[src/rtl/bcd_clock_gen_pkg.sv]
// rtl/bcd_clock_gen_pkg.sv - shared BCD time types and helpers for bcd_clock_gen
// Contents:
//   bcd_digit_t  one BCD digit
//   dow_t        day of week 0..6
//   frac_bcd_t   up to six fractional BCD digits, index 0 = least significant
//   time_t       hh:mm:ss plus the three most significant fractional digits
//   bcd_to_12h   24h BCD hour -> 12h BCD hour
//   dec_digit    decimal digit at a given position of a constant
package bcd_clock_gen_pkg;

  typedef logic [3:0] bcd_digit_t;
  typedef logic [2:0] dow_t;

  localparam int unsigned MAX_FRAC_DIGITS = 6;
  typedef bcd_digit_t frac_bcd_t [MAX_FRAC_DIGITS];

  typedef struct packed {
    bcd_digit_t hour_10;
    bcd_digit_t hour_1;
    bcd_digit_t min_10;
    bcd_digit_t min_1;
    bcd_digit_t sec_10;
    bcd_digit_t sec_1;
    bcd_digit_t t_100ms;
    bcd_digit_t t_10ms;
    bcd_digit_t t_1ms;
  } time_t;

  localparam bcd_digit_t MOD_DEC  = 4'd10;
  localparam bcd_digit_t MOD_SIX  = 4'd6;
  localparam bcd_digit_t MOD_HR10 = 4'd3;

  // Hours outside 00..23 (only reachable through an illegal load) pass through.
  function automatic logic [7:0] bcd_to_12h(input bcd_digit_t h10, input bcd_digit_t h1);
    logic [7:0] hr;
    logic [7:0] r;
    hr = {4'd0, h10} * 8'd10 + {4'd0, h1};
    if (hr == 8'd0)                        r = 8'h12;
    else if (hr >= 8'd13 && hr <= 8'd21)   r = {4'd0, 4'(hr - 8'd12)};
    else if (hr == 8'd22)                  r = 8'h10;
    else if (hr == 8'd23)                  r = 8'h11;
    else                                   r = {h10, h1};
    return r;
  endfunction

  function automatic bcd_digit_t dec_digit(input int unsigned v, input int pos);
    int unsigned p;
    p = 1;
    for (int i = 0; i < pos; i++) p = p * 10;
    return bcd_digit_t'((v / p) % 10);
  endfunction

endpackage

[src/rtl/bcd_digit_cnt.sv]
// rtl/bcd_digit_cnt.sv - one BCD digit counter with load and registered terminal count
// Ports:
//   clk, rst   clock, asynchronous active-high reset
//   en         advance by one (wraps at modulus-1 -> 0)
//   modulus    digit modulus (10 for a decimal digit, 6 for tens of seconds, ...)
//   load       load load_val this edge; wins over en
//   load_val   value to load (may be out of range; recovers at next wrap)
//   cnt_q      current digit
//   tc_q       registered: cnt_q is at or beyond its last legal value
module bcd_digit_cnt
  import bcd_clock_gen_pkg::*;
(
  input  logic       clk,
  input  logic       rst,
  input  logic       en,
  input  bcd_digit_t modulus,
  input  logic       load,
  input  bcd_digit_t load_val,
  output bcd_digit_t cnt_q,
  output logic       tc_q
);

  bcd_digit_t cnt_d;
  bcd_digit_t last;
  logic       tc_d;

  // ">=" rather than "==" so an out-of-range loaded value wraps to 0 and
  // carries on its next advance instead of counting up to 15.
  always_comb begin
    last  = modulus - 4'd1;
    cnt_d = cnt_q;
    if (load)    cnt_d = load_val;
    else if (en) cnt_d = (cnt_q >= last) ? 4'd0 : cnt_q + 4'd1;
    tc_d = (cnt_d >= last);
  end

  always_ff @(posedge clk or posedge rst) begin
    if (rst) begin
      cnt_q <= 4'd0;
      tc_q  <= 1'b0;
    end else begin
      cnt_q <= cnt_d;
      tc_q  <= tc_d;
    end
  end

endmodule

[src/rtl/bcd_clock_gen.sv]
// rtl/bcd_clock_gen.sv - parametrised BCD time-of-day clock with PPS-aligned set
// Optional feature macro: BCD_CLOCK_LEAP_SEC_EN (adds leap_ins / leap_del)
// Ports:
//   clk, rst      clock, asynchronous active-high reset
//   tsc_1pps      one-cycle pulse per second boundary
//   tsc_tick      one-cycle pulse per fractional LSB
//   set           request load of set_time/set_dow at the next PPS
//   set_time      hh:mm:ss to load (fractional fields ignored)
//   set_dow       day of week to load
//   mode_12h      12h presentation of the cur_time hour digits
//   leap_ins/del  (macro only) arm leap second insert / delete
//   cur_time      current time, three MS fractional digits
//   frac_bcd      all fractional digits, MS digit in top nibble
//   pm            internal hour in 12..23
//   dow           day of week
//   day_tick      one-cycle pulse with the wrap to 00:00:00
//   sync_pending  set request waiting for PPS
module bcd_clock_gen
  import bcd_clock_gen_pkg::*;
#(
  parameter int unsigned FRAC_DIGITS = 3,
  parameter int unsigned PRELOAD     = 2,
  parameter int unsigned DOW_RESET   = 0
) (
  input  logic                     clk,
  input  logic                     rst,
  input  logic                     tsc_1pps,
  input  logic                     tsc_tick,
  input  logic                     set,
  input  time_t                    set_time,
  input  dow_t                     set_dow,
  input  logic                     mode_12h,
`ifdef BCD_CLOCK_LEAP_SEC_EN
  input  logic                     leap_ins,
  input  logic                     leap_del,
`endif
  output time_t                    cur_time,
  output logic [4*FRAC_DIGITS-1:0] frac_bcd,
  output logic                     pm,
  output dow_t                     dow,
  output logic                     day_tick,
  output logic                     sync_pending
);

  logic sync_pending_q, sync_pending_d;
  dow_t dow_q, dow_d;
  logic day_tick_q, day_tick_d;

  logic do_load, tick_eff;
  logic [FRAC_DIGITS-1:0] frac_en, frac_tc;
  bcd_digit_t frac_cnt [FRAC_DIGITS];
  logic frac_run, frac_wrap;

  bcd_digit_t s1_cnt, s10_cnt, m1_cnt, m10_cnt, h1_cnt, h10_cnt;
  logic s1_tc, s10_tc, m1_tc, m10_tc, h1_tc, h10_tc_unused;
  logic sec_is_59, min_is_59, hr_is_23, sec_is_60;
  logic ins_apply, del_apply;
  logic sec_wrap, sec_load, min_wrap, midnight, hr_load;
  bcd_digit_t s1_load_val, s10_load_val, h1_load_val, h10_load_val;
  logic [7:0] hour_disp;
  logic unused_set_frac;

  assign unused_set_frac = ^{set_time.t_100ms, set_time.t_10ms, set_time.t_1ms};

  // A set coincident with PPS while idle only arms; the load needs an
  // already-pending request at the PPS.
  assign do_load  = tsc_1pps & sync_pending_q;
  assign tick_eff = tsc_tick & ~do_load;

  // Each digit advances when every lower digit already sits at its terminal
  // value; those flags are registered, so the ripple costs no latency.
  always_comb begin
    frac_en  = '0;
    frac_run = tick_eff;
    for (int i = 0; i < FRAC_DIGITS; i++) begin
      frac_en[i] = frac_run;
      frac_run   = frac_run & frac_tc[i];
    end
    frac_wrap = frac_run;
  end

  for (genvar g = 0; g < FRAC_DIGITS; g++) begin : g_frac
    localparam bcd_digit_t PRE_DIGIT = dec_digit(PRELOAD, g);
    bcd_digit_cnt u_digit (
      .clk(clk), .rst(rst), .en(frac_en[g]), .modulus(MOD_DEC),
      .load(do_load), .load_val(PRE_DIGIT),
      .cnt_q(frac_cnt[g]), .tc_q(frac_tc[g])
    );
    assign frac_bcd[4*g +: 4] = frac_cnt[g];
  end

  assign sec_is_59 = s1_tc & s10_tc;
  assign min_is_59 = m1_tc & m10_tc;
  assign hr_is_23  = (h10_cnt == 4'd2) && (h1_cnt == 4'd3);

`ifdef BCD_CLOCK_LEAP_SEC_EN
  logic leap_ins_q, leap_ins_d, leap_del_q, leap_del_d;
  logic sec_is_58;

  assign sec_is_60 = (s10_cnt == 4'd6) && (s1_cnt == 4'd0);
  assign sec_is_58 = (s10_cnt == 4'd5) && (s1_cnt == 4'd8);
  assign ins_apply = frac_wrap & leap_ins_q & sec_is_59 & min_is_59 & hr_is_23;
  assign del_apply = frac_wrap & leap_del_q & sec_is_58 & min_is_59 & hr_is_23;

  // Contradictory requests cancel each other out.
  always_comb begin
    leap_ins_d = leap_ins_q | leap_ins;
    leap_del_d = leap_del_q | leap_del;
    if (leap_ins_d && leap_del_d) begin
      leap_ins_d = 1'b0;
      leap_del_d = 1'b0;
    end
    if (do_load || ins_apply) leap_ins_d = 1'b0;
    if (do_load || del_apply) leap_del_d = 1'b0;
  end

  always_ff @(posedge clk or posedge rst) begin
    if (rst) begin
      leap_ins_q <= 1'b0;
      leap_del_q <= 1'b0;
    end else begin
      leap_ins_q <= leap_ins_d;
      leap_del_q <= leap_del_d;
    end
  end
`else
  assign sec_is_60 = 1'b0;
  assign ins_apply = 1'b0;
  assign del_apply = 1'b0;
`endif

  // Leap insert parks seconds at 60 without carrying; second 60 (and a leap
  // delete at :58) force seconds to 00 and carry into the minutes.
  always_comb begin
    sec_wrap     = frac_wrap & ((sec_is_59 & ~ins_apply) | sec_is_60 | del_apply);
    sec_load     = do_load | ins_apply | (frac_wrap & (sec_is_60 | del_apply));
    s1_load_val  = do_load ? set_time.sec_1 : 4'd0;
    s10_load_val = do_load ? set_time.sec_10 : (ins_apply ? 4'd6 : 4'd0);
    min_wrap     = sec_wrap & min_is_59;
    midnight     = min_wrap & hr_is_23;
    hr_load      = do_load | midnight;
    h1_load_val  = do_load ? set_time.hour_1 : 4'd0;
    h10_load_val = do_load ? set_time.hour_10 : 4'd0;
  end

  bcd_digit_cnt u_s1 (
    .clk(clk), .rst(rst), .en(frac_wrap), .modulus(MOD_DEC),
    .load(sec_load), .load_val(s1_load_val), .cnt_q(s1_cnt), .tc_q(s1_tc)
  );
  bcd_digit_cnt u_s10 (
    .clk(clk), .rst(rst), .en(frac_wrap & s1_tc), .modulus(MOD_SIX),
    .load(sec_load), .load_val(s10_load_val), .cnt_q(s10_cnt), .tc_q(s10_tc)
  );
  bcd_digit_cnt u_m1 (
    .clk(clk), .rst(rst), .en(sec_wrap), .modulus(MOD_DEC),
    .load(do_load), .load_val(set_time.min_1), .cnt_q(m1_cnt), .tc_q(m1_tc)
  );
  bcd_digit_cnt u_m10 (
    .clk(clk), .rst(rst), .en(sec_wrap & m1_tc), .modulus(MOD_SIX),
    .load(do_load), .load_val(set_time.min_10), .cnt_q(m10_cnt), .tc_q(m10_tc)
  );
  // Hours count as a plain decimal pair; 23 -> 00 is forced through load.
  bcd_digit_cnt u_h1 (
    .clk(clk), .rst(rst), .en(min_wrap), .modulus(MOD_DEC),
    .load(hr_load), .load_val(h1_load_val), .cnt_q(h1_cnt), .tc_q(h1_tc)
  );
  bcd_digit_cnt u_h10 (
    .clk(clk), .rst(rst), .en(min_wrap & h1_tc), .modulus(MOD_HR10),
    .load(hr_load), .load_val(h10_load_val), .cnt_q(h10_cnt), .tc_q(h10_tc_unused)
  );

  always_comb begin
    sync_pending_d = set | (sync_pending_q & ~tsc_1pps);
    dow_d          = dow_q;
    if (do_load)       dow_d = set_dow;
    else if (midnight) dow_d = (dow_q >= 3'd6) ? 3'd0 : dow_q + 3'd1;
    day_tick_d     = midnight;
  end

  always_ff @(posedge clk or posedge rst) begin
    if (rst) begin
      sync_pending_q <= 1'b0;
      dow_q          <= dow_t'(DOW_RESET);
      day_tick_q     <= 1'b0;
    end else begin
      sync_pending_q <= sync_pending_d;
      dow_q          <= dow_d;
      day_tick_q     <= day_tick_d;
    end
  end

  always_comb begin
    hour_disp = mode_12h ? bcd_to_12h(h10_cnt, h1_cnt) : {h10_cnt, h1_cnt};
    cur_time  = {hour_disp, m10_cnt, m1_cnt, s10_cnt, s1_cnt,
                 frac_cnt[FRAC_DIGITS-1], frac_cnt[FRAC_DIGITS-2], frac_cnt[FRAC_DIGITS-3]};
    pm        = ((h10_cnt == 4'd1) && (h1_cnt >= 4'd2)) ||
                ((h10_cnt == 4'd2) && (h1_cnt <= 4'd3));
  end

  assign dow          = dow_q;
  assign day_tick     = day_tick_q;
  assign sync_pending = sync_pending_q;

endmodule

[config.mk]
export PLATFORM = ihp-sg13g2
export DESIGN_NAME = bcd_clock_gen
export DESIGN_NICKNAME = d
export VERILOG_FILES = /design/src/rtl/bcd_clock_gen_pkg.sv /design/src/rtl/bcd_digit_cnt.sv /design/src/rtl/bcd_clock_gen.sv
export SDC_FILE = /design/constraint.sdc
export NUM_CORES = 1
export LEC_CHECK = 0
export ABC_AREA = 1
export BUFFER_PORTS_ARGS = -buffer_cell sg13g2_buf_4
export CELL_PAD_IN_SITES_DETAIL_PLACEMENT = 1
export CELL_PAD_IN_SITES_GLOBAL_PLACEMENT = 1
export CORE_UTILIZATION = 42
export CTS_CLUSTER_SIZE = 8
export DETAILED_ROUTE_END_ITERATION = 6
export GPL_TIMING_DRIVEN = 0
export MAX_ROUTING_LAYER = Metal4
export PLACE_DENSITY_LB_ADDON = 0.08
export SETUP_SLACK_MARGIN = 0.3
export SKIP_LAST_GASP = 1
export SYNTH_ARGS = -nofsm -noshare
export SYNTH_HDL_FRONTEND = slang
export SYNTH_SLANG_ARGS = --single-unit
[constraint.sdc]
create_clock -name clk -period 2.1 [get_ports clk]
set_input_delay 0.105 -clock clk [delete_from_list [all_inputs] [get_ports clk]]
set_output_delay 0.105 -clock clk [all_outputs]
set_load 0.01 [all_outputs]
==> results of run 1 <==
==> area by class of cell <==
type / instances / area [um^2]
clock inverter: 7 / 38.1
clock buffer: 9 / 131
multi-input combinational: 248 / 2230
fill: 839 / 4660
timing repair buffer: 127 / 1630
inverter: 66 / 374
sequential: 49 / 2410
buffer: 20 / 161
==> synthesized netlist by cell type <==
cell type,instances
sg13g2_or2_1,2
sg13g2_mux2_1,1
sg13g2_nor2b_2,2
sg13g2_a22oi_1,6
sg13g2_nand2b_1,7
sg13g2_nor3_1,19
sg13g2_dfrbpq_1,49
sg13g2_a21oi_2,1
sg13g2_and2_1,2
sg13g2_nand3_1,21
sg13g2_buf_2,1
sg13g2_inv_1,65
sg13g2_xnor2_1,6
sg13g2_buf_1,19
sg13g2_a21o_1,2
sg13g2_nor2_1,40
sg13g2_nor3_2,1
sg13g2_inv_4,1
sg13g2_nand3b_1,1
sg13g2_nor4_1,1
sg13g2_nor2_2,3
sg13g2_nand2_1,56
sg13g2_nor2b_1,17
sg13g2_nand2_2,2
sg13g2_a21oi_1,20
sg13g2_o21ai_1,31
sg13g2_nand4_1,4
sg13g2_xor2_1,3
==> registers in the layout (all words and copies together) (netlist names), 3 cells and up <==
| name | count |
|---|---|
| u_h10.cnt_q | 4 |
| u_m10.cnt_q | 4 |
| g_frac.u_digit.cnt_q | 12 |
| g_frac.u_digit.tc_q | 3 |
| u_s10.cnt_q | 4 |
| u_m1.cnt_q | 4 |
| u_s1.cnt_q | 4 |
| u_h1.cnt_q | 4 |
| dow | 3 |
==> cell usage in the layout, fill, tap and decap left out, types with 3 or more instances in the layout <==
cell type / netlist / routed
sg13g2_dfrbpq_2: 0 / 3
sg13g2_buf_4: 0 / 101
sg13g2_nor2_2: 3 / 5
sg13g2_buf_1: 19 / 51
sg13g2_nor2_1: 40 / 38
sg13g2_dfrbpq_1: 49 / 46
sg13g2_nand2_2: 2 / 9
sg13g2_xor2_1: 3 / 3
sg13g2_nor2b_1: 17 / 15
sg13g2_nand2_1: 56 / 49
sg13g2_nor3_1: 19 / 19
sg13g2_a22oi_1: 6 / 6
sg13g2_inv_1: 65 / 69
sg13g2_nand4_1: 4 / 4
sg13g2_nand2b_1: 7 / 7
sg13g2_nor2b_2: 2 / 4
sg13g2_xnor2_1: 6 / 6
sg13g2_nand3_1: 21 / 21
sg13g2_a21oi_1: 20 / 20
sg13g2_o21ai_1: 31 / 31
==> through the flow <==
step | setup WS [ns] | hold slack (ns) | std cells | cell area (um^2)
final | 0.295 | 0.0303 | 526 | 6970
after global routing | 0.121 | 0.00122 | 526 | 6970
after CTS | 0.328 | 0.0177 | 506 | 6740
after detailed placement | 0.0845 | 0.268 | 483 | 6460
after global placement | 0.308 | 0.267 | 469 | 6350
after floorplan | 0.726 | 0.202 | 383 | 5110
==> cell families (layout without fill, tap and decap cells) <==
group,count (synthesis),in the layout,synth area share
XOR/XNOR,9,9,0.0256
AO/OA/AOI/OAI,60,60,0.111
buffers and inverters,86,229,0.100
multiplexers,1,1,0.00355
flip-flops,49,49,0.470
AND/OR/NAND/NOR,178,178,0.289
==> worst register-to-register path: stages, from the launching register on <==
cell and delay [ns]:
sg13g2_dfrbpq_1 0.21, sg13g2_nand2_2 0.05, sg13g2_nand4_1 0.09, sg13g2_buf_2 0.11, sg13g2_buf_4 0.08, sg13g2_nor3_2 0.15, sg13g2_nand3_1 0.14, sg13g2_nor2b_1 0.15
sg13g2_nand3_1 0.16, sg13g2_buf_1 0.11, sg13g2_nand2_1 0.04, sg13g2_nand2_1 0.05, sg13g2_nor2_1 0.08, sg13g2_nor2b_2 0.05, sg13g2_a21oi_1 0.09
==> layer usage <==
metal	wire length, um	part of all wire	vias up
Metal1	-	-	1522
Metal4	91	0.0070	0
Metal3	5270	0.41	27
Metal5	0	0	-
Metal2	7600	0.59	1315
==> worst paths after layout <==
kind | start | end | slack [ns] | cells past startpoint
max | u_h1.cnt_q[1] | cur_time[30] | 0.30 | 15
min in group asynchronous | rst | u_h10.cnt_q[3] | 0.14 | 2
min reg2reg | u_h10.cnt_q[1] | u_h10.cnt_q[1] | 0.34 | 2
max in group asynchronous | rst | g_frac[1].u_digit.cnt_q[1] | 1.12 | 5
min | set | sync_pending | 0.03 | 2
max reg2reg | sync_pending | u_h1.tc_q | 0.42 | 14
==> power by group through the flow <==
| stage | Combinational, mW | Clock [mW] | Sequential [mW] |
|---|---|---|---|
| detailed placement | 0.540 | 0 | 1.47 |
| global placement | 0.516 | 0 | 1.47 |
| finish | 0.597 | 0.388 | 1.46 |
| floorplan | 0.277 | 0 | 1.46 |
| global route | 0.659 | 0.432 | 1.46 |
| CTS | 0.565 | 0.393 | 1.45 |
==> what timing repair did <==
action,4_1_cts,5_1_grt
gates resized for setup,16,15
endpoints found under the hold margin,0,0
setup buffers,7,20
endpoints found under the setup margin,21,19
pin swaps,5,10
==> qor.yml, run 1 <==
timing.critical_path.max_delay_family: "simple AND/OR/NAND/NOR gates"
grt_pass1_vias: 3004
leakage_nw: 277
cts_buffers: 9
synth_nets: 428
clock_skew_ns: 0.00733
p_total_mw: 2.44
post_synth_inst_count: 383
tns_ns: 0
cts.reportedPaths.clkPinSlew_ns: 0.05
design.portCount: 99
power_density_nw_per_um2: 350
ctsLongestPathBuffers: 2
pin_count_of_the_biggest_net_entering_global_routing: 9
critical-path-top-cell-by-count: "sg13g2_nand2_2"
total_number_of_tap_cells: 0
power.clock.fraction: 0.159
area_growth_syn_to_layout_pct: 36.6
die_area_um2: 21100
crit_required_ns: 2.00
post_layout_min_period_ns: 1.80
tritoncts: "built"
critPathSlowestCell: "sg13g2_dfrbpq_1"
post_route_cells_drive_above_1_share: 0.251
global_route.usage.metal2: 0.221
gpl.final_weighted_congestion: 0.631
post-route-period-util: 0.859
synth_top_area_cell: "sg13g2_dfrbpq_1"
grt.total_usage: 0.115
irDropWorstVdd_mv: 4.59
detailedRoute.firstPassIterationCount: 4
crit_path_max_fanout: 8
fin_nets: 566
grt_first_pass_wirelength_um: 19800
port-buffer-count: 86
setup_violations: 0
post_synth_main_area_contributors: "sg13g2_dfrbpq_1 47%, sg13g2_nand2_1 8.0%, sg13g2_inv_1 6.9%"
timing.final.max_slew_violations: 0
startpoint_type: "register"
p_comb_frac: 0.245
detailed_route_via_count: 2864
worst-setup-path-type: "reg -> out"
synth_seq_area_share: 0.470
ant_nets: 0
drcViolationCount: 0
synthDominantCellAreaShare: 0.470
yosysWarningCount: 1
clk-insertion-delay-late_ns: 0.23
cp_num_buf_inv: 5
ctsHtreeMaxLevel: 3
utilization: 0.600
antennaDiodeCount: 0
initialDrtViolationCount: 141
start_util: 0.439
mappedNetlistArea_um2: 5110
cp_slowest_stage_delay_ns: 0.20
worst_ep_arrival_time_ns: 1.70
yosys_register_bits: 49
max_slew_margin: 0.896
worstPathCellList: "buf_8 -> buf_16 -> nand2_2 -> inv_2 -> nand2_2 -> o21ai_1 -> nor2b_2 -> nor2b_2 -> buf_1 -> xor2_1 -> nand3_1 -> nand2_2 -> nand2_2 -> o21ai_1 -> buf_4"
p_sw_mw: 0.585
power.switching_fraction: 0.240
grt_overflow_total: 0
post_drt_via_cell_ratio: 5.44
antenna_violations_before_repair: 0
timing.max_cap.violations: 0
hold_viol: 0
cts_hold_buffers: 0
core_um2: 11600
min_delay_worst_type: "in -> reg"
post-dp-hpwl_um: 10300
wl_per_cell_um: 24.6
die_width_um: 145
dieHeight_um: 145
groute.layer.metal3.usage: 0.121
rsz_0062_raised_after_global_routing: "yes"
core.rowCount: 28
clock_tree.root_cell: "sg13g2_buf_4"
critical_path.endpoint_type: "output pin"
totalWireLength_um: 13000
timing_worst_slew_pin_value_ns: 0.260
share_seq_of_total_power: 0.596
outcome: "completed"
post_synth.cell_area_avg_um2: 13.3
yosysUniqueCellTypes: 28
global_route.peak_usage_layer: "Metal2"
groute.layer.metal4.usage: 0
fmax_mhz: 554
internal_power_mw: 1.86
drv_fanout: 0
cts.sink_count: 49
(Power assumes the default switching activity.)
==> run 2: changes to the inputs <==
PLACE_DENSITY_LB_ADDON = 0.12   (was 0.08)
==> run 2 against run 1 <==
Global-route usage rose by 0.19 points; register-to-register slack improved by 0.02 ns; core utilization fell by 0.59 points; fmax rose by 1.8%; sequential share of layout area rose by 0.37 points; final cell count fell by 1.7%; first-iteration DRC count rose by 23%; largest cell class unchanged.
==> qor.yml, run 2 (synthesis gave the netlist of run 1 again) <==
outcome: "completed"
path_depth: 13  # -2
timing.critical_path.max_delay_family: "simple AND/OR/NAND/NOR gates"
gpl.final_weighted_congestion: 0.630  # -0.19%
tns_ns: 0  # unchanged
clock_tree.root_cell: "sg13g2_buf_4"
clk-insertion-delay-late_ns: 0.23  # about the same
wl_per_cell_um: 25.0  # +1.5%
routed-wl-metal4_um: 340  # +270%
rsz_0062_raised_after_global_routing: "yes"
hold_viol: 0  # unchanged
drv_fanout: 0  # unchanged
utilization: 0.594  # -0.00593
post-dp-hpwl_um: 10400  # +1.3%
grt.total_usage: 0.117  # +0.00190
final_common_cell: "sg13g2_buf_4"
detailed_route_via_count: 2855  # -0.31%
irDropWorstVdd_mv: 4.31  # -6.2%
initialDrtViolationCount: 174  # +23%
critPathSlowestCell: "sg13g2_dfrbpq_2"
p_total_mw: 2.43  # -0.52%
setup_violations: 0  # unchanged
hold-path-endpoint: "sync_pending"
top_library_cells_by_usage_in_the_layout_fill_and_taps_aside: "100 x sg13g2_buf_4, 68 x sg13g2_inv_1, 50 x sg13g2_nand2_1, 45 x sg13g2_dfrbpq_1, 43 x sg13g2_buf_1"
start_util: 0.439  # unchanged
power_density_nw_per_um2: 352  # +0.47%
area_growth_syn_to_layout_pct: 35.3
critical-path-top-cell-by-count: "sg13g2_buf_1"
worst_ep_arrival_time_ns: 1.67  # -0.03 ns
timing.max_cap.violations: 0  # unchanged
cp_slowest_stage_delay_ns: 0.23  # +0.03 ns
worstPathCellList: "xor2_1 -> nand2_2 -> o21ai_1 -> nor2b_2 -> nor2b_2 -> nand3_1 -> nand3b_1 -> buf_1 -> buf_1 -> buf_1 -> nand3_1 -> a22oi_1 -> buf_4"
total_number_of_tap_cells: 0  # unchanged
antenna_violations_before_repair: 0  # unchanged
startpoint_type: "register"
design.portCount: 99  # unchanged
logic_depth_of_the_worst_register_to_register_path: 13  # -1
grt_pass1_vias: 3033  # +0.97%
cp_num_buf_inv: 4  # -1
grt_first_pass_wirelength_um: 20200  # +1.9%
grt_overflow_total: 0  # unchanged
post-route-period-util: 0.844  # -0.0148
cts.reportedPaths.clkPinSlew_ns: 0.05  # about the same
detailroute.wirelength.metal3_um: 5020  # -4.7%
post_drt_via_cell_ratio: 5.52  # +1.4%
min_delay_worst_type: "in -> reg"
worst_hold_startpoint: "set"
fin_nets: 557  # -1.6%
core.rowCount: 28  # unchanged
dieHeight_um: 145  # unchanged
r2r_setup_slack_ns: 0.44  # +0.02 ns
placed_cell_area_um2: 6460  # unchanged
ctsHtreeMaxLevel: 3  # unchanged
rr_startpoint: "sync_pending"
timing_worst_slew_pin_value_ns: 0.260  # +0.000546 ns
port-buffer-count: 86  # unchanged
ant_nets: 0  # unchanged
fmax_mhz: 564  # +1.8%
max_slew_margin: 0.896  # about the same
critical_path.endpoint_type: "output pin"
clock_skew_ns: 0.00643  # -0.000900 ns
antennaDiodeCount: 0  # unchanged
holdPathStages: 2  # unchanged
drcViolationCount: 0  # unchanged
cts_buffers: 9  # unchanged
ctsLongestPathBuffers: 2  # unchanged
largest_reg_flops: 12  # unchanged
detailedRoute.firstPassIterationCount: 6  # +2
die_area_um2: 21100  # unchanged
place_ws_ns: 0.0488  # -0.0356 ns
timing.final.max_slew_violations: 0  # unchanged
pin_count_of_the_biggest_net_entering_global_routing: 9  # unchanged
core_um2: 11600  # unchanged
crit_path_max_fanout: 7  # -1
worst_slack_ns: 0.327  # +0.0312 ns
worst-setup-path-type: "reg -> out"
design_area_um2: 6910  # -0.99%
final.fill_count: 841  # +0.24%
post_route_cells_drive_above_1_share: 0.257  # +0.00630
crit_required_ns: 2.00  # about the same
totalWireLength_um: 12900  # -0.25%
r2r-end: "u_h10.cnt_q[1]"
post_layout_min_period_ns: 1.77  # -0.0312 ns
cts.sink_count: 49  # unchanged
registers.top_by_ff_count: "g_frac.u_digit.cnt_q"
tritoncts: "built"
leakage_nw: 284  # +2.6%
die_width_um: 145  # unchanged
route.layer.metal2.wl_um: 7560  # -0.43%
==> run 2: cell types whose count changed in the layout (fill, tap and decap cells not counted), sizes merged <==
cell  before  now
buf      156  147
==> run 2: area by class of cell <==
| cell class | count | area (um^2) | area share |
|---|---|---|---|
| Timing Repair Buffer | 118 | 1560 | 0.226 |
| Buffer | 20 | 161 | 0.0234 |
| Clock inverter | 7 | 38.1 | 0.00552 |
| Clock buffer | 9 | 131 | 0.0189 |
| Multi-Input combinational cell | 248 | 2240 | 0.324 |
| Inverter | 66 | 372 | 0.0539 |
| Sequential cell | 49 | 2410 | 0.349 |
==> run 2: through the flow <==
stage	hold slack, ns	std cells
CTS	0.0236	506
finish	0.0339	517
floorplan	0.202	383
global route	0.00617	517
global placement	0.267	469
detailed placement	0.273	483
==> run 2: worst max path at each step <==
stage	from	end	slack [ns]
floorplan	sync_pending	u_h1.tc_q	0.73
global placement	sync_pending	u_h1.tc_q	0.35
detailed placement	sync_pending	u_s10.tc_q	0.05
CTS	u_h1.cnt_q[2]	cur_time[32]	0.32
global route	u_h1.cnt_q[2]	cur_time[32]	0.16
finish	u_h1.cnt_q[2]	cur_time[32]	0.33
==> run 2: what timing repair did <==
action                     CTS  global route
pin swaps                    6            10
setup buffers                7            11
hold buffers                 0             0
resized for setup           14            19
setup endpoints to repair   17            19
==> run 2: routing by layer <==
layer / GRT usage / share of wire
Metal2: 0.234 / 0.58
Metal3: 0.115 / 0.39
Metal4: 0.00196 / 0.026
Metal5: - / 0
==> run 2: power by group <==
part	internal, mW	switching [mW]
Clock	0.168	0.215
Combinational	0.298	0.293
Sequential	1.39	0.0671
